$ cat src/rtl/program_loader.sv
// Byte-stream boot loader: takes a 16-bit word count, a little-endian program image and an
// XOR checksum, writes the image into instruction memory and releases the core on success.
module program_loader #(
    parameter int data_bits           = 32,
    parameter int memory_size         = 1024,
    parameter int memory_address_bits = $clog2(memory_size)
) (
    input  logic                           clk,
    input  logic                           reset,
    input  logic                           start,
    input  logic [7:0]                     rx_data,
    input  logic                           rx_valid,
    output logic                           rx_ready,
    output logic                           mem_write,
    output logic [memory_address_bits-1:0] mem_address,
    output logic [data_bits-1:0]           mem_data_in,
    output logic                           core_hold,
    output logic                           busy,
    output logic                           done,
    output logic                           error
);

    typedef enum logic [2:0] {IDLE, HDR0, HDR1, DATA, WRITE, CHK, DONE, ERROR} state_t;

    localparam logic [16:0] MaxWords = 17'(memory_size);

    state_t                         state_q;
    logic [15:0]                    wordCount_q;
    logic [memory_address_bits-1:0] wordIdx_q;
    logic [1:0]                     byteIdx_q;
    logic [7:0]                     checksum_q;
    logic [23:0]                    wordLow_q;

    logic                 accept;
    logic [15:0]          headerCount;
    logic                 headerBad;
    logic [data_bits-1:0] wordFull;
    logic                 lastWord;

    assign accept      = rx_valid && rx_ready;
    assign headerCount = {rx_data, wordCount_q[7:0]};
    assign headerBad   = (headerCount == 16'd0) || ({1'b0, headerCount} > MaxWords);
    // The fourth byte is taken straight off the bus so the word is complete in the WRITE cycle.
    assign wordFull    = data_bits'({rx_data, wordLow_q});
    assign lastWord    = (16'(wordIdx_q) == wordCount_q - 16'd1);

    always_ff @(posedge clk or negedge reset) begin
        if (!reset) begin
            state_q     <= IDLE;
            wordCount_q <= '0;
            wordIdx_q   <= '0;
            byteIdx_q   <= '0;
            checksum_q  <= '0;
            wordLow_q   <= '0;
            rx_ready    <= 1'b0;
            mem_write   <= 1'b0;
            mem_address <= '0;
            mem_data_in <= '0;
            core_hold   <= 1'b1;
            busy        <= 1'b0;
            done        <= 1'b0;
            error       <= 1'b0;
        end else begin
            mem_write <= 1'b0;
            case (state_q)
                IDLE, DONE, ERROR: begin
                    if (start) begin
                        state_q    <= HDR0;
                        rx_ready   <= 1'b1;
                        busy       <= 1'b1;
                        core_hold  <= 1'b1;
                        done       <= 1'b0;
                        error      <= 1'b0;
                        wordIdx_q  <= '0;
                        byteIdx_q  <= '0;
                        checksum_q <= '0;
                    end
                end
                HDR0: begin
                    if (accept) begin
                        wordCount_q[7:0] <= rx_data;
                        state_q          <= HDR1;
                    end
                end
                HDR1: begin
                    if (accept) begin
                        wordCount_q <= headerCount;
                        if (headerBad) begin
                            state_q  <= ERROR;
                            rx_ready <= 1'b0;
                            busy     <= 1'b0;
                            error    <= 1'b1;
                        end else begin
                            state_q <= DATA;
                        end
                    end
                end
                DATA: begin
                    if (accept) begin
                        case (byteIdx_q)
                            2'd0:    wordLow_q[7:0]   <= rx_data;
                            2'd1:    wordLow_q[15:8]  <= rx_data;
                            2'd2:    wordLow_q[23:16] <= rx_data;
                            default: ;
                        endcase
                        checksum_q <= checksum_q ^ rx_data;
                        byteIdx_q  <= byteIdx_q + 2'd1;
                        if (byteIdx_q == 2'd3) begin
                            state_q     <= WRITE;
                            rx_ready    <= 1'b0;
                            mem_write   <= 1'b1;
                            mem_address <= wordIdx_q;
                            mem_data_in <= wordFull;
                        end
                    end
                end
                WRITE: begin
                    rx_ready <= 1'b1;
                    if (lastWord) begin
                        state_q <= CHK;
                    end else begin
                        wordIdx_q <= wordIdx_q + 1'b1;
                        state_q   <= DATA;
                    end
                end
                CHK: begin
                    if (accept) begin
                        rx_ready <= 1'b0;
                        busy     <= 1'b0;
                        if (rx_data == checksum_q) begin
                            state_q   <= DONE;
                            core_hold <= 1'b0;
                            done      <= 1'b1;
                        end else begin
                            state_q <= ERROR;
                            error   <= 1'b1;
                        end
                    end
                end
                default: state_q <= IDLE;
            endcase
        end
    end

endmodule

$ cat config.mk
export PLATFORM = ihp-sg13g2
export DESIGN_NAME = program_loader
export DESIGN_NICKNAME = d
export VERILOG_FILES = /design/src/rtl/program_loader.sv
export SDC_FILE = /design/constraint.sdc
export NUM_CORES = 1
export LEC_CHECK = 0
export BUFFER_PORTS_ARGS = -buffer_cell sg13g2_buf_2
export CELL_PAD_IN_SITES_DETAIL_PLACEMENT = 0
export CELL_PAD_IN_SITES_GLOBAL_PLACEMENT = 1
export CORE_UTILIZATION = 48
export CTS_CLUSTER_SIZE = 7
export DETAILED_ROUTE_END_ITERATION = 12
export PLACE_DENSITY_LB_ADDON = 0.1
export SYNTH_ARGS = -nofsm -noshare
export SYNTH_HDL_FRONTEND = slang
export SYNTH_SLANG_ARGS = --single-unit
$ cat constraint.sdc
create_clock -name clk -period 1.6 [get_ports clk]
set_input_delay 0.24 -clock clk [delete_from_list [all_inputs] [get_ports clk]]
set_output_delay 0.24 -clock clk [all_outputs]
set_load 0.1 [all_outputs]
$ cat ihp-sg13g2_excerpts/config.mk
# Excerpt of ihp-sg13g2/config.mk
# A value set with ?= is a default, which the design's own settings replace.
export DONT_USE_CELLS += \
sg13g2_lgcp_1 \
sg13g2_sighold \
sg13g2_slgcp_1 \
sg13g2_dfrbp_2
export MIN_ROUTING_LAYER    ?= Metal2
export MAX_ROUTING_LAYER    ?= Metal5
$ cat ihp-sg13g2_excerpts/tech.lef
# Excerpt of ihp-sg13g2/lef/sg13g2_tech.lef
LAYER Metal2
  TYPE ROUTING ;
  DIRECTION VERTICAL ;
  PITCH 0.48 ;
  WIDTH 0.20 ;
END Metal2
LAYER Metal3
  TYPE ROUTING ;
  DIRECTION HORIZONTAL ;
  PITCH 0.42 ;
  WIDTH 0.20 ;
END Metal3
LAYER Metal4
  TYPE ROUTING ;
  DIRECTION VERTICAL ;
  PITCH 0.48 ;
  WIDTH 0.20 ;
END Metal4
LAYER Metal5
  TYPE ROUTING ;
  DIRECTION HORIZONTAL ;
  PITCH 0.42 ;
  WIDTH 0.20 ;
END Metal5
# Excerpt of ihp-sg13g2/lef/sg13g2_stdcell.lef
SITE CoreSite
  CLASS CORE ;
  SIZE 0.48 BY 3.78 ;
END CoreSite
$ cat ihp-sg13g2_excerpts/setRC.tcl
# Excerpt of ihp-sg13g2/setRC.tcl
# Resistance in kohm and capacitance in pF, per um of wire. Final timing uses extracted values instead.
set_layer_rc -layer Metal2 -resistance 2.53519E-03 -capacitance 1.69121E-04
set_layer_rc -layer Metal3 -resistance 1.54329E-03 -capacitance 1.82832E-04
set_layer_rc -layer Metal4 -resistance 6.31424E-04 -capacitance 1.66454E-04
set_layer_rc -layer Metal5 -resistance 6.84051E-04 -capacitance 8.57431E-05
set_wire_rc -signal -resistance 2.07259E-03 -capacitance 1.73072E-04
set_wire_rc -clock -resistance 2.48603E-03 -capacitance 1.44812E-04
$ cat ihp-sg13g2_excerpts/cells.lib
/* Parts of the Liberty data used for synthesis and timing (excerpt, values as in the source).
   Cells: for some kinds of gate, the type with the most instances after synthesis (run 1). Some
   cells of the worst setup path after layout (run 1) are included. Delay tables are given for some
   arcs of that path, cut to the rows and columns near its slews and loads. Of an arc's conditions,
   only those that set its delay on the path are kept. Other cells, attributes and tables are
   omitted. */
/* ihp-sg13g2/lib/sg13g2_stdcell_typ_1p20V_25C.lib */
library (sg13g2_stdcell_typ_1p20V_25C) {
  delay_model : table_lookup;
  capacitive_load_unit (1,pf);
  leakage_power_unit : "1pW";
  time_unit : "1ns";
  voltage_unit : "1V";
  input_threshold_pct_fall : 50;
  input_threshold_pct_rise : 50;
  nom_temperature : 25;
  nom_voltage : 1.2;
  output_threshold_pct_fall : 50;
  output_threshold_pct_rise : 50;
  slew_lower_threshold_pct_fall : 20;
  slew_lower_threshold_pct_rise : 20;
  slew_upper_threshold_pct_fall : 80;
  slew_upper_threshold_pct_rise : 80;
  operating_conditions (sg13g2_stdcell_typ_1p20V_25C) {
    process : 1;
    temperature : 25;
    voltage : 1.2;
  }
  lu_table_template (TIMING_DELAY_7x7ds1) {
    variable_1 : input_net_transition;
    variable_2 : total_output_net_capacitance;
  }
  cell (sg13g2_buf_2) {
    area : 9.072;
    pin (X) {
      direction : "output";
      function : "A";
      timing () {
        related_pin : "A";
        timing_sense : positive_unate;
        timing_type : combinational;
        cell_rise (TIMING_DELAY_7x7ds1) {
          index_1 ("0.0966, 0.174, 0.3294");
          index_2 ("0.001, 0.0468, 0.078");
          values ( \
            "0.0935084, 0.164723, 0.20844", \
            "0.117733, 0.190429, 0.234213", \
            "0.152792, 0.229717, 0.272788" \
          );
        }
      }
    }
    pin (A) {
      direction : "input";
      capacitance : 0.00261926;
    }
  }
  cell (sg13g2_dfrbpq_1) {
    area : 48.9888;
    cell_leakage_power : 510.516;
    pin (Q) {
      direction : "output";
      function : "IQ";
    }
    pin (CLK) {
      direction : "input";
      capacitance : 0.00276968;
    }
    pin (D) {
      direction : "input";
      capacitance : 0.00141962;
    }
    pin (RESET_B) {
      direction : "input";
      capacitance : 0.00508666;
    }
    ff (IQ,IQN) {
      clear : "RESET_B'";
      clocked_on : "CLK";
      next_state : "D";
    }
  }
  cell (sg13g2_mux2_1) {
    area : 18.144;
    cell_leakage_power : 246.339;
    pin (X) {
      direction : "output";
      function : "(!S*A0)+(S*A1)";
    }
    pin (A0) {
      direction : "input";
      capacitance : 0.00278055;
    }
    pin (A1) {
      direction : "input";
      capacitance : 0.00288461;
    }
    pin (S) {
      direction : "input";
      capacitance : 0.00505031;
    }
  }
  cell (sg13g2_mux4_1) {
    area : 38.1024;
    pin (X) {
      direction : "output";
      function : "(A0*(!S0*!S1))+(A1*(S0*!S1))+(A2*(!S0*S1))+(A3*(S0*S1))";
      timing () {
        related_pin : "S1";
        timing_sense : negative_unate;
        timing_type : combinational;
        when : "(A0 * !A2 * !S0)";
        cell_fall (TIMING_DELAY_7x7ds1) {
          index_1 ("0.0186, 0.0966");
          index_2 ("0.001, 0.0234");
          values ( \
            "0.10757, 0.187725", \
            "0.14176, 0.220658" \
          );
        }
      }
    }
    pin (A0) {
      direction : "input";
      capacitance : 0.0027824;
    }
    pin (A1) {
      direction : "input";
      capacitance : 0.00275974;
    }
    pin (A2) {
      direction : "input";
      capacitance : 0.00278105;
    }
    pin (A3) {
      direction : "input";
      capacitance : 0.00284281;
    }
    pin (S0) {
      direction : "input";
      capacitance : 0.00824878;
    }
    pin (S1) {
      direction : "input";
      capacitance : 0.00501805;
    }
  }
  cell (sg13g2_nor4_2) {
    area : 21.7728;
    pin (Y) {
      direction : "output";
      function : "!(A+B+C+D)";
      timing () {
        related_pin : "A";
        timing_sense : negative_unate;
        timing_type : combinational;
        cell_rise (TIMING_DELAY_7x7ds1) {
          index_1 ("0.0186, 0.0966");
          index_2 ("0.001, 0.0468");
          values ( \
            "0.111204, 0.386114", \
            "0.13666, 0.41212" \
          );
        }
      }
    }
    pin (A) {
      direction : "input";
      capacitance : 0.00575888;
    }
    pin (B) {
      direction : "input";
      capacitance : 0.00571716;
    }
    pin (C) {
      direction : "input";
      capacitance : 0.00567206;
    }
    pin (D) {
      direction : "input";
      capacitance : 0.00553397;
    }
  }
  cell (sg13g2_o21ai_1) {
    area : 9.072;
    cell_leakage_power : 126.64;
    pin (Y) {
      direction : "output";
      function : "!((A1+A2)*B1)";
      timing () {
        related_pin : "A1";
        timing_sense : negative_unate;
        timing_type : combinational;
        cell_fall (TIMING_DELAY_7x7ds1) {
          index_1 ("0.0186, 0.0966");
          index_2 ("0.001, 0.0234");
          values ( \
            "0.0463427, 0.141384", \
            "0.0732122, 0.176555" \
          );
        }
      }
    }
    pin (A1) {
      direction : "input";
      capacitance : 0.00337155;
    }
    pin (A2) {
      direction : "input";
      capacitance : 0.0033406;
    }
    pin (B1) {
      direction : "input";
      capacitance : 0.00320963;
    }
  }
}
# Cells and area after synthesis (run 1), for the excerpt's cell types
# synth_cells_by_type
lib_cell	count	total_area_um2
dfrbpq_1	111	5437.8
mux2_1	87	1578.5
o21ai_1	31	281.2
buf_2	10	90.7
mux4_1	1	38.1
nor4_2	1	21.8
other types (26)	247	2333.1
total	488	9781.2

# Cell delays on the worst setup path of the routed design (run 1)
# With extracted wires. A load is pins plus wire; the timer also models wire resistance, so a delay can differ from the table's value at that load.
# layout_launch
path_type	reg-to-reg
launch_clk_at_ns	0.2911
# layout_path_arcs
lib_cell	arc	edges	input_wire_delay_ns	input_slew_ns	fanout	load_cap_pF	arc_delay_ns
dfrbpq_2	CLK->Q	rise->fall	0.0000	0.0289	5	0.0229	0.2016
nor4_2	A->Y	fall->rise	0.0002	0.0476	5	0.0250	0.2646
nor2b_2	B_N->Y	rise->rise	0.0005	0.2603	2	0.0132	0.1988
mux4_1	S1->X	rise->fall	0.0001	0.0766	1	0.0046	0.1457
a22oi_1	A2->Y	fall->rise	0.0000	0.0430	5	0.0210	0.1883
buf_2	A->X	rise->rise	0.0002	0.2064	7	0.0333	0.1768
o21ai_1	A1->Y	rise->fall	0.0003	0.0807	1	0.0056	0.0888
mux2_1	S->X	fall->rise	0.0000	0.0690	1	0.0026	0.1422
# layout_path_end
arrival_ns	1.6991
t_required_ns	1.7780
setup_slack_ns	0.0789

==> results of run 1 <==
-- worst max-delay path: cells and delay by family (launching register included) --
kind	cells	cell delay, ns
AOI/OAI and AO/OA	2	0.28
muxes	2	0.29
DFF	1	0.20
and+or+nand+nor	2	0.46
buffers and inverters	1	0.18
-- cell usage in the layout, fill, tap and decap left out, types with 6 or more instances in the layout --
cell	count
o21ai_1	31
mux2_1	87
a22oi_1	6
a21oi_1	16
nand3_1	23
nand3b_1	6
dfrbpq_1	110
or3_1	6
nor2b_1	22
nor3_1	17
inv_1	13
nor4_1	11
xnor2_1	7
nand4_1	7
buf_16	16
buf_1	74
nand2_1	31
buf_2	68
nor2_1	12
and2_1	8
-- routing by layer --
layer   wire [um]  part of all wire  GRT usage
Metal3       8068              0.46     0.1266
Metal2       9371              0.53     0.1870
Metal5          0                 0          0
Metal4        233             0.013          0
-- power by group through the flow --
stage	clock network (mW)	registers (mW)	logic (mW)
2_1_floorplan	0	5.71	1.38
3_3_place_gp	0	5.18	2.43
3_5_place_dp	0	5.20	2.46
4_1_cts	2.30	5.17	2.48
5_1_grt	2.40	5.24	2.71
6_report	2.27	5.17	2.50
-- per-stage QoR --
stage	setup WS [ns]	power [mW]	utilization
floorplan	0.1474	7.093	-
global placement	0.1100	7.608	0.5296
detailed placement	0.05666	7.658	0.5296
CTS	0.04784	9.948	0.5676
global route	-0.01521	10.35	0.5698
finish	0.07891	9.935	0.5698
-- cell type report --
class                           instances  share of cell area
Sequential cell                       111              0.4804
Multi-Input combinational cell        317              0.3397
Timing Repair Buffer                  145              0.1074
Inverter                               12            0.005769
Clock buffer                           17             0.06619
Clock inverter                          1           0.0004808
-- cells by family after synthesis --
logic type | Yosys count | share of synthesized area
simple gates | 159 | 0.1523
flops | 111 | 0.5559
mux | 88 | 0.1653
buf+inv | 60 | 0.05194
compound gates | 59 | 0.05822
xor+xnor | 11 | 0.01632
-- path summary, 6_finish.rpt --
path	to	slack, ns	cells past startpoint
max	wordIdx_q[0]	0.08	7
min	checksum_q[0]	0.20	4
max reg2reg	wordIdx_q[0]	0.08	7
min reg2reg	checksum_q[0]	0.29	2
max in group asynchronous	wordLow_q[5]	0.87	3
min in group asynchronous	wordLow_q[11]	0.35	2
-- timing repair --
action / in CTS / in global routing
setup buffers: 0 / 4
resized for setup: 0 / 3
endpoints found under the setup margin: 0 / 11
-- registers in the layout, summed over array words and instances, names as in the netlist --
signal       count
byteIdx_q        2
wordCount_q     16
mem_address     10
done             1
core_hold        1
checksum_q       8
wordIdx_q       10
wordLow_q       24
mem_write        1
rx_ready         1
error            1
mem_data_in     32
state_q          3
busy             1
==> summary.md, run 1 <==
| Metric | Value |
|---|---|
| Leakage power | 607.7 nW |
| CTS Buf Count | 17 |
| Register bit total from synthesis | 111 |
| Yosys top cell area share | 0.5559 |
| Die area | 0.03160 sq mm |
| Layout cell share with drive strength beyond 1 | 0.1526 |
| Routed vias | 3851 |
| Internal power | 7.294 mW |
| Initial antenna violation count | 0 |
| Top-count cell post-synth | dfrbpq_1 |
| Cell total after placement | 581 |
| GPL Wtd Cong | 0.4761 |
| Hold Crit Class | input port to flip-flop |
| Clk root buf | buf_8 |
| Largest net degree at the start of global routing | 17 |
| Die Y | 177.8 um |
| I/O pin count | 60 |
| CTS tree | built |
| Status | finished, violations left |
| First-pass GRT wire length | 27660 um |
| CTS HTree Levels | 4 |
| Clock Tree Buf Depth | 2 |
| YS warnings | 1 |
| Critical Path Source | wordCount_q[1] |
| Hold Startpoint | rx_data[0] |
| # clock sinks | 111 |
| Cts hold-fix bufs | 0 |
| FP Rows | 37 |
| Clock Skew | 0.006025 ns |
| Yosys cell types | 32 |
| Fin crit share | 0.9507 |
| Initial DRC count | 187 |
| Final setup viols | 0 |
| Seq pwr share | 0.520 |
| Worst Max-Slew Pin Slew | 0.2673 ns |
| Fmax achieved | 657.4 MHz |
| CP Cell Sequence | nor4_2 -> nor2b_2 -> mux4_1 -> a22oi_1 -> buf_2 -> o21ai_1 -> mux2_1 |
| Antenna Nets Post-Route | 0 |
| Setup_tns | 0 ns |
| Mapped Cells | 488 |
| Synth Flop Type | dfrbpq_1 |
| Total track usage | 0.07692 |
| Multi-input gate area | 0.003847 sq mm |
| Worst Setup End Kind | flip-flop |
| CP peak stage delay | 0.26 ns |
| Num tapcells | 0 |
| CP Launch Type | flip-flop |
| Post-synth net total | 500 |
| PortBufs | 59 |
| Comb power frac | 0.251 |
| Clock-pin slew on the worst setup and hold paths | 0.03 ns |
| HPWL Detailed | 13330 um |
| # fillers | 1036 |
| Routed WL per cell | 29.31 um |
| Sw Share | 0.2657 |
| Worst skew pair latency | 0.29 ns |
| Peak supply drop | 16.30 mV |
| Vias per cell | 6.386 |
| Starting Density | 0.4922 |
| Leading area contributor after synthesis | dfrbpq_1 |
| Crit Path Category | flip-flop to flip-flop |
| Sw Pwr | 2.640 mW |
| # DRC | 0 |
| Syn_area_per_cell | 20.04 sq um |
| Post-DP Area | 0.01052 sq mm |
| Vias in the first global route | 4117 |
| # diodes | 0 |
| Max-fanout violation count | 1 |
| Top cells by area, synth | dfrbpq_1 (56%), mux2_1 (16%), o21ai_1 (2.9%) |
| Worst hold slack | 0.2050 ns |
| Critical R2R Launch | wordCount_q[1] |
| Cell area after synthesis | 0.009781 sq mm |
| Pre-antenna DRT Iters | 4 |
| Post-Route WL | 17670 um |
| Slowest stage cell, crit path | nor4_2 |
| GRT Residual Overflow | 0 |
| CORE AREA | 0.01987 sq mm |
| Post-route cell area | 0.01132 sq mm |
| Post-layout minimum cycle time | 1.521 ns |
| Cell Pwr Density | 877.5 mW/mm^2 |
| Pins Over Slew Limit | 0 |
| Register area | 0.005440 sq mm |
| Fin cells | 603 |
| Failing checks | max-fanout violations |
| Slew Limit Headroom | 0.8934 |
| Critical Path AT | 1.70 ns |
| Final Hold Viols | 0 |
| Die W | 177.8 um |
| Share of power burned in the clock network | 0.229 |
| Worst Path Required | 1.78 ns |
| Seq/Total Area, Yosys | 0.5559 |
| CP max FO | 7 |
| Maxcap violations | 0 |
| Layout area overhead | 15.75% |
| Final #Nets | 616 |
| Top cells by count, synth | dfrbpq_1 (111), mux2_1 (87), nand2_1 (31), o21ai_1 (31), buf_1 (30) |
Note: power is estimated with default switching activity, not from simulation.
==> run 2: changes to the inputs <==
==> constraint.sdc (replaced) <==
create_clock -name clk -period 1.6 [get_ports clk]
set_input_delay 0.08 -clock clk [delete_from_list [all_inputs] [get_ports clk]]
set_output_delay 0.08 -clock clk [all_outputs]
set_load 0.1 [all_outputs]
==> summary.md, run 2 (synthesized netlist as in run 1, its figures left out) <==
| Metric | Value |
|---|---|
| HPWL Detailed | 13550 um (was 13330 um) |
| Vias per cell | 6.449 (was 6.386) |
| Final worst-path setup slack | 0.08794 ns (was 0.07891 ns) |
| Layout cell share with drive strength beyond 1 | 0.1519 (was 0.1526) |
| PortBufs | 59 (unchanged) |
| Die area | 0.03160 sq mm (unchanged) |
| Critical Path AT | 1.68 ns (was 1.70 ns) |
| FP Rows | 37 (unchanged) |
| Crit Path Category | flip-flop to flip-flop (unchanged) |
| CTS HTree Levels | 4 (unchanged) |
| Slew Limit Headroom | 0.8856 (was 0.8934) |
| Pre-CTS setup slack | 0.04403 ns (was 0.05666 ns) |
| CTS tree | built (unchanged) |
| Routed WL per cell | 29.88 um (was 29.31 um) |
| # clock sinks | 111 (unchanged) |
| Post-Route Utilization | 0.5675 (was 0.5698) |
| Cell Pwr Density | 878.5 mW/mm^2 (was 877.5 mW/mm^2) |
| Maxcap violations | 0 (unchanged) |
| Final setup viols | 0 (unchanged) |
| Peak supply drop | 7.151 mV (was 16.30 mV) |
| Critical R2R Launch | wordCount_q[1] (unchanged) |
| Status | finished, violations left (unchanged) |
| Pre-antenna DRT Iters | 4 (unchanged) |
| CP Launch Type | flip-flop (unchanged) |
| # diodes | 0 (unchanged) |
| GRT Residual Overflow | 0 (unchanged) |
| Post-Route WL | 17900 um (was 17670 um) |
| Largest regs | mem_data_in: 32 flops, wordLow_q: 24 flops, wordCount_q: 16 flops (unchanged) |
| Routed vias | 3863 (was 3851) |
| Vias in the first global route | 4109 (was 4117) |
| Max-fanout violation count | 1 (unchanged) |
| CP max FO | 8 (was 7) |
| Total Power | 9.906 mW (was 9.935 mW) |
| Num tapcells | 0 (unchanged) |
| Pins Over Slew Limit | 0 (unchanged) |
| Initial antenna violation count | 0 (unchanged) |
| GPL Wtd Cong | 0.4774 (was 0.4761) |
| Total track usage | 0.07811 (was 0.07692) |
| Fin crit share | 0.9450 (was 0.9507) |
| # fillers | 1035 (was 1036) |
| Leading cell type in the layout, fill and taps excluded | dfrbpq_1 (unchanged) |
| I/O pin count | 60 (unchanged) |
| Metal4 WL post-DR | 191 um (was 233 um) |
| Critical Path Source | wordCount_q[1] (unchanged) |
| Fin cells | 599 (was 603) |
| Clock-pin slew on the worst setup and hold paths | 0.03 ns (about the same) |
| Fmax achieved | 661.3 MHz (was 657.4 MHz) |
| Reg2Reg Depth | 8 (was 7) |
| Die Y | 177.8 um (unchanged) |
| Cell total after placement | 578 (was 581) |
| Critical Path Sink | wordIdx_q[4] (was wordIdx_q[0]) |
| Largest net degree at the start of global routing | 17 (unchanged) |
| Top reg by flops | mem_data_in (unchanged) |
| Antenna Nets Post-Route | 0 (unchanged) |
| Worst skew pair latency | 0.30 ns (was 0.29 ns) |
| Clock Skew | 0.006550 ns (was 0.006025 ns) |
| Worst Max-Slew Pin Slew | 0.2869 ns (was 0.2673 ns) |
| Worst Path Required | 1.77 ns (was 1.78 ns) |
| Reg2reg end | wordIdx_q[4] (was wordIdx_q[0]) |
| Worst hold slack | 0.02294 ns (was 0.2050 ns) |
| Final #Nets | 612 (was 616) |
| Post-layout minimum cycle time | 1.512 ns (was 1.521 ns) |
| Most frequent cells in the layout | dfrbpq_1 (111), mux2_1 (87), buf_1 (70), buf_2 (69) (was dfrbpq_1 (110), mux2_1 (87), buf_1 (74), buf_2 (68)) |
| First-pass GRT wire length | 28020 um (was 27660 um) |
| Max FFs per register | 32 (unchanged) |
| Metal2 Wirelength | 9504 um (was 9371 um) |
| Leakage power | 610.9 nW (was 607.7 nW) |
| Clk root buf | buf_8 (unchanged) |
| Worst Setup End Kind | flip-flop (unchanged) |
| Highest routed metal layer | Metal4 (unchanged) |
| Clock Tree Buf Depth | 2 (unchanged) |
| # DRC | 0 (unchanged) |
| Hold Crit Class | input port to flip-flop (unchanged) |
| CTS Buf Count | 17 (unchanged) |
| Die W | 177.8 um (unchanged) |
| CORE AREA | 0.01987 sq mm (unchanged) |
| Starting Density | 0.4922 (unchanged) |
| DR WL Metal3 | 8202 um (was 8068 um) |
| Final Hold Viols | 0 (unchanged) |
| Cts hold-fix bufs | 0 (unchanged) |
| Failing checks | max-fanout violations (unchanged) |
| Reg-to-reg slack, setup | 0.09 ns (was 0.08 ns) |
| Layout area overhead | 15.28% (was 15.75%) |
| Initial DRC count | 161 (was 187) |
[run 2: changes by cell type in the layout (fill, tap and decap cells not counted)]
cell / previous run / this run
dfrbpq_1: 110 / 111
buf_8: 3 / 2
buf_2: 68 / 69
buf_1: 74 / 70
dfrbpq_2: 1 / 0
[run 2: worst min-delay path by stage]
stage,from,cells past startpoint,endpoint
final,rx_data[2],2,wordLow_q[10]
after global routing,rx_data[2],2,wordLow_q[10]
after CTS,rx_data[2],2,wordLow_q[10]
after detailed placement,checksum_q[6],2,checksum_q[6]
after global placement,checksum_q[6],2,checksum_q[6]
after floorplan,reset,0,busy
[run 2: report_power, final]
part / total [mW] / internal [mW] / switching (mW)
clock: 2.28 / 1.50 / 0.784
combinational: 2.46 / 0.949 / 1.51
sequential: 5.16 / 4.82 / 0.337
total: 9.91 / 7.27 / 2.63
[run 2: repair_timing]
| item | in CTS | in global routing |
|---|---|---|
| resized for setup | 0 | 1 |
| setup buffers | 0 | 3 |
| setup endpoints to repair | 0 | 11 |
[run 2: layer usage]
metal   vias up  global-route usage
Metal1     2023                   -
Metal2     1791              0.1880
Metal3       49              0.1301
Metal4        0                   0
Metal5        -                   0
[run 2: worst max-delay path, cell delays in order, from the launching register on]
cell and delay, ns:
dfrbpq_1 0.21, nor4_2 0.19, buf_2 0.13, nor2b_2 0.12, mux4_1 0.14, a22oi_1 0.17
buf_1 0.21, or3_1 0.14, nand3_1 0.07
[run 2: area by class of cell]
type,count,area [sq um],area share
clock buffer,17,749.3,0.06645
clock inverter,1,5.443,0.0004827
sequential,111,5438,0.4822
timing repair buffer,141,1172,0.1039
multi-input combinational,317,3847,0.3411
inverter,12,65.32,0.005792
[run 2: stage by stage]
| stage | TNS [ns] | instance area, sq um |
|---|---|---|
| after floorplan | 0 | 9781 |
| after detailed placement | 0 | 10490 |
| after global placement | 0 | 10490 |
| after CTS | 0 | 11240 |
| final | 0 | 11280 |
| after global routing | -0.07936 | 11280 |
==> run 3: changes to the inputs <==
--- a/config.mk
+++ b/config.mk
@@ -16,2 +16,3 @@
 export SYNTH_HDL_FRONTEND = slang
 export SYNTH_SLANG_ARGS = --single-unit
+export TNS_END_PERCENT = 50
==> constraint.sdc (replaced) <==
create_clock -name clk -period 1.6 [get_ports clk]
set_input_delay 0.32 -clock clk [delete_from_list [all_inputs] [get_ports clk]]
set_output_delay 0.32 -clock clk [all_outputs]
set_load 0.1 [all_outputs]
==> summary.md, run 3 (synthesized netlist as in run 1, its figures left out) <==
| Metric | Value |
|---|---|
| CTS tree | built (unchanged) |
| Largest regs | mem_data_in: 32 flops, wordLow_q: 24 flops, wordCount_q: 16 flops (unchanged) |
| Final worst-path setup slack | 0.1210 ns (was 0.08794 ns) |
| Largest net degree at the start of global routing | 17 (unchanged) |
| Worst Setup End Kind | flip-flop (unchanged) |
| Leakage power | 604.8 nW (was 610.9 nW) |
| Comb power frac | 0.248 (was 0.249) |
| CP max FO | 8 (unchanged) |
| Clock Skew | 0.005839 ns (was 0.006550 ns) |
| Max-fanout violation count | 1 (unchanged) |
| Die Y | 177.8 um (unchanged) |
| Total Power | 9.879 mW (was 9.906 mW) |
| CP Launch Type | flip-flop (unchanged) |
| Layout area overhead | 15.75% (was 15.28%) |
| Worst skew pair latency | 0.29 ns (was 0.30 ns) |
| Share of power burned in the clock network | 0.230 (about the same) |
| Pre-CTS setup slack | 0.09544 ns (was 0.04403 ns) |
| GRT Residual Overflow | 0 (unchanged) |
| GPL Wtd Cong | 0.4776 (was 0.4774) |
| # DRC | 0 (unchanged) |
| Critical Path AT | 1.65 ns (was 1.68 ns) |
| # diodes | 0 (unchanged) |
| CTS HTree Levels | 4 (unchanged) |
| Pins Over Slew Limit | 0 (unchanged) |
| Pre-antenna DRT Iters | 4 (unchanged) |
| # fillers | 1054 (was 1035) |
| Fmax achieved | 676.1 MHz (was 661.3 MHz) |
| CTS-repair resized insts | 0 (unchanged) |
| Layout cell share with drive strength beyond 1 | 0.1636 (was 0.1519) |
| Fin crit share | 0.9244 (was 0.9450) |
| Worst Max-Slew Pin Slew | 0.2682 ns (was 0.2869 ns) |
| Routed WL per cell | 29.16 um (was 29.88 um) |
| Clock Tree Buf Depth | 2 (unchanged) |
| Post-layout minimum cycle time | 1.479 ns (was 1.512 ns) |
| Top reg by flops | mem_data_in (unchanged) |
| Initial antenna violation count | 0 (unchanged) |
| Post-DP Area | 0.01056 sq mm (was 0.01049 sq mm) |
| Worst Path Required | 1.77 ns (about the same) |
| Num tapcells | 0 (unchanged) |
| Post-route cell area | 0.01132 sq mm (was 0.01128 sq mm) |
| Failing checks | max-fanout violations (unchanged) |
| Total track usage | 0.07663 (was 0.07811) |
| Max FFs per register | 32 (unchanged) |
| I/O pin count | 60 (unchanged) |
| Final #Nets | 612 (unchanged) |
| First-pass GRT wire length | 27780 um (was 28020 um) |
| Die W | 177.8 um (unchanged) |
| # clock sinks | 111 (unchanged) |
| Cells on Worst Hold Path | 2 (unchanged) |
| Worst hold slack | 0.2655 ns (was 0.02294 ns) |
| Initial DRC count | 201 (was 161) |
| Sw Share | 0.2634 (was 0.2659) |
| FP Rows | 37 (unchanged) |
| Routed vias | 3808 (was 3863) |
| Clock-pin slew on the worst setup and hold paths | 0.03 ns (about the same) |
| Antenna Nets Post-Route | 0 (unchanged) |
| Leading cell type in the layout, fill and taps excluded | dfrbpq_1 (unchanged) |
| Post-CTS Setup Inserts | 0 (unchanged) |
| Vias per cell | 6.357 (was 6.449) |
| Most frequent cells in the layout | dfrbpq_1 (111), mux2_1 (87), buf_2 (71), buf_1 (62) (was dfrbpq_1 (111), mux2_1 (87), buf_1 (70), buf_2 (69)) |
| Metal4 WL post-DR | 173 um (was 191 um) |
| Slew Limit Headroom | 0.8930 (was 0.8856) |
| CTS Buf Count | 17 (unchanged) |
| Die area | 0.03160 sq mm (unchanged) |
| Metal2 Wirelength | 9454 um (was 9504 um) |
| Final Hold Viols | 0 (unchanged) |
| Clk root buf | buf_8 (unchanged) |
| HPWL Detailed | 13360 um (was 13550 um) |
| PortBufs | 59 (unchanged) |
| Starting Density | 0.4922 (unchanged) |
| CORE AREA | 0.01987 sq mm (unchanged) |
| Crit Path Category | flip-flop to flip-flop (unchanged) |
| Peak supply drop | 8.063 mV (was 7.151 mV) |
| Vias in the first global route | 4122 (was 4109) |
| Internal power | 7.276 mW (was 7.271 mW) |
| Hold Crit Class | input port to flip-flop (unchanged) |
| Maxcap violations | 0 (unchanged) |
| Sw Pwr | 2.603 mW (was 2.634 mW) |
| Cts hold-fix bufs | 0 (unchanged) |
| Cell Pwr Density | 872.6 mW/mm^2 (was 878.5 mW/mm^2) |
| Reg2Reg Depth | 8 (unchanged) |
| DR WL Metal3 | 7839 um (was 8202 um) |
| Final setup viols | 0 (unchanged) |
| Status | finished, violations left (unchanged) |
| Post-Route WL | 17470 um (was 17900 um) |
| Seq pwr share | 0.522 (was 0.521) |
-- run 3: cell types whose count changed in the layout (fill, tap and decap cells not counted) --
cell    change
buf_1       -8
buf_4       +5
nor4_1      +1
buf_2       +2
buf_8       +1
nor4_2      -1
-- run 3: worst max-delay path, cell delays in order, from the launching register on --
cell      delay, ns
dfrbpq_1       0.22
nor4_2         0.15
buf_2          0.13
nor2b_2        0.13
mux4_1         0.14
a22oi_1        0.18
buf_1          0.21
or3_1          0.13
nand3_1        0.07
-- run 3: final timing paths --
kind,slack [ns],end,start
worst max-delay path,0.12,wordIdx_q[4],wordCount_q[1]
worst min-delay path,0.27,wordLow_q[10],rx_data[2]
worst max register to register,0.12,wordIdx_q[4],wordCount_q[1]
worst min register to register,0.29,checksum_q[3],checksum_q[3]
max in group asynchronous,0.86,wordLow_q[2],reset
min in group asynchronous,0.28,wordLow_q[7],reset
-- run 3: routing by layer --
layer | GRT usage | up-vias | share of wire
Metal1 | - | 2017 | -
Metal2 | 0.1907 | 1766 | 0.54
Metal3 | 0.1227 | 25 | 0.45
Metal4 | 0 | 0 | 0.0099
Metal5 | 0 | - | 0
-- run 3: layout make-up --
class | count | area [sq um] | share of cell area
clock inverters | 1 | 5.443 | 0.0004808
repair buffers | 141 | 1228 | 0.1085
clock buffers | 17 | 749.3 | 0.06619
multi-input cells | 317 | 3836 | 0.3388
flip-flops and latches | 111 | 5438 | 0.4803
inverters | 12 | 65.32 | 0.005769
-- run 3: power by group through the flow --
stage | registers, mW | logic (mW) | clock network (mW)
2_1_floorplan | 5.71 | 1.38 | 0
3_3_place_gp | 5.18 | 2.42 | 0
3_5_place_dp | 5.20 | 2.45 | 0
4_1_cts | 5.17 | 2.47 | 2.31
5_1_grt | 5.23 | 2.66 | 2.40
6_report | 5.16 | 2.45 | 2.27
-- run 3: through the flow --
step	setup TNS, ns	util	std cells
2_1_floorplan	0	-	488
4_1_cts	0	0.5693	598
3_5_place_dp	0	0.5313	580
3_3_place_gp	0	0.5313	580
5_1_grt	-0.007857	0.5698	599
6_report	0	0.5698	599
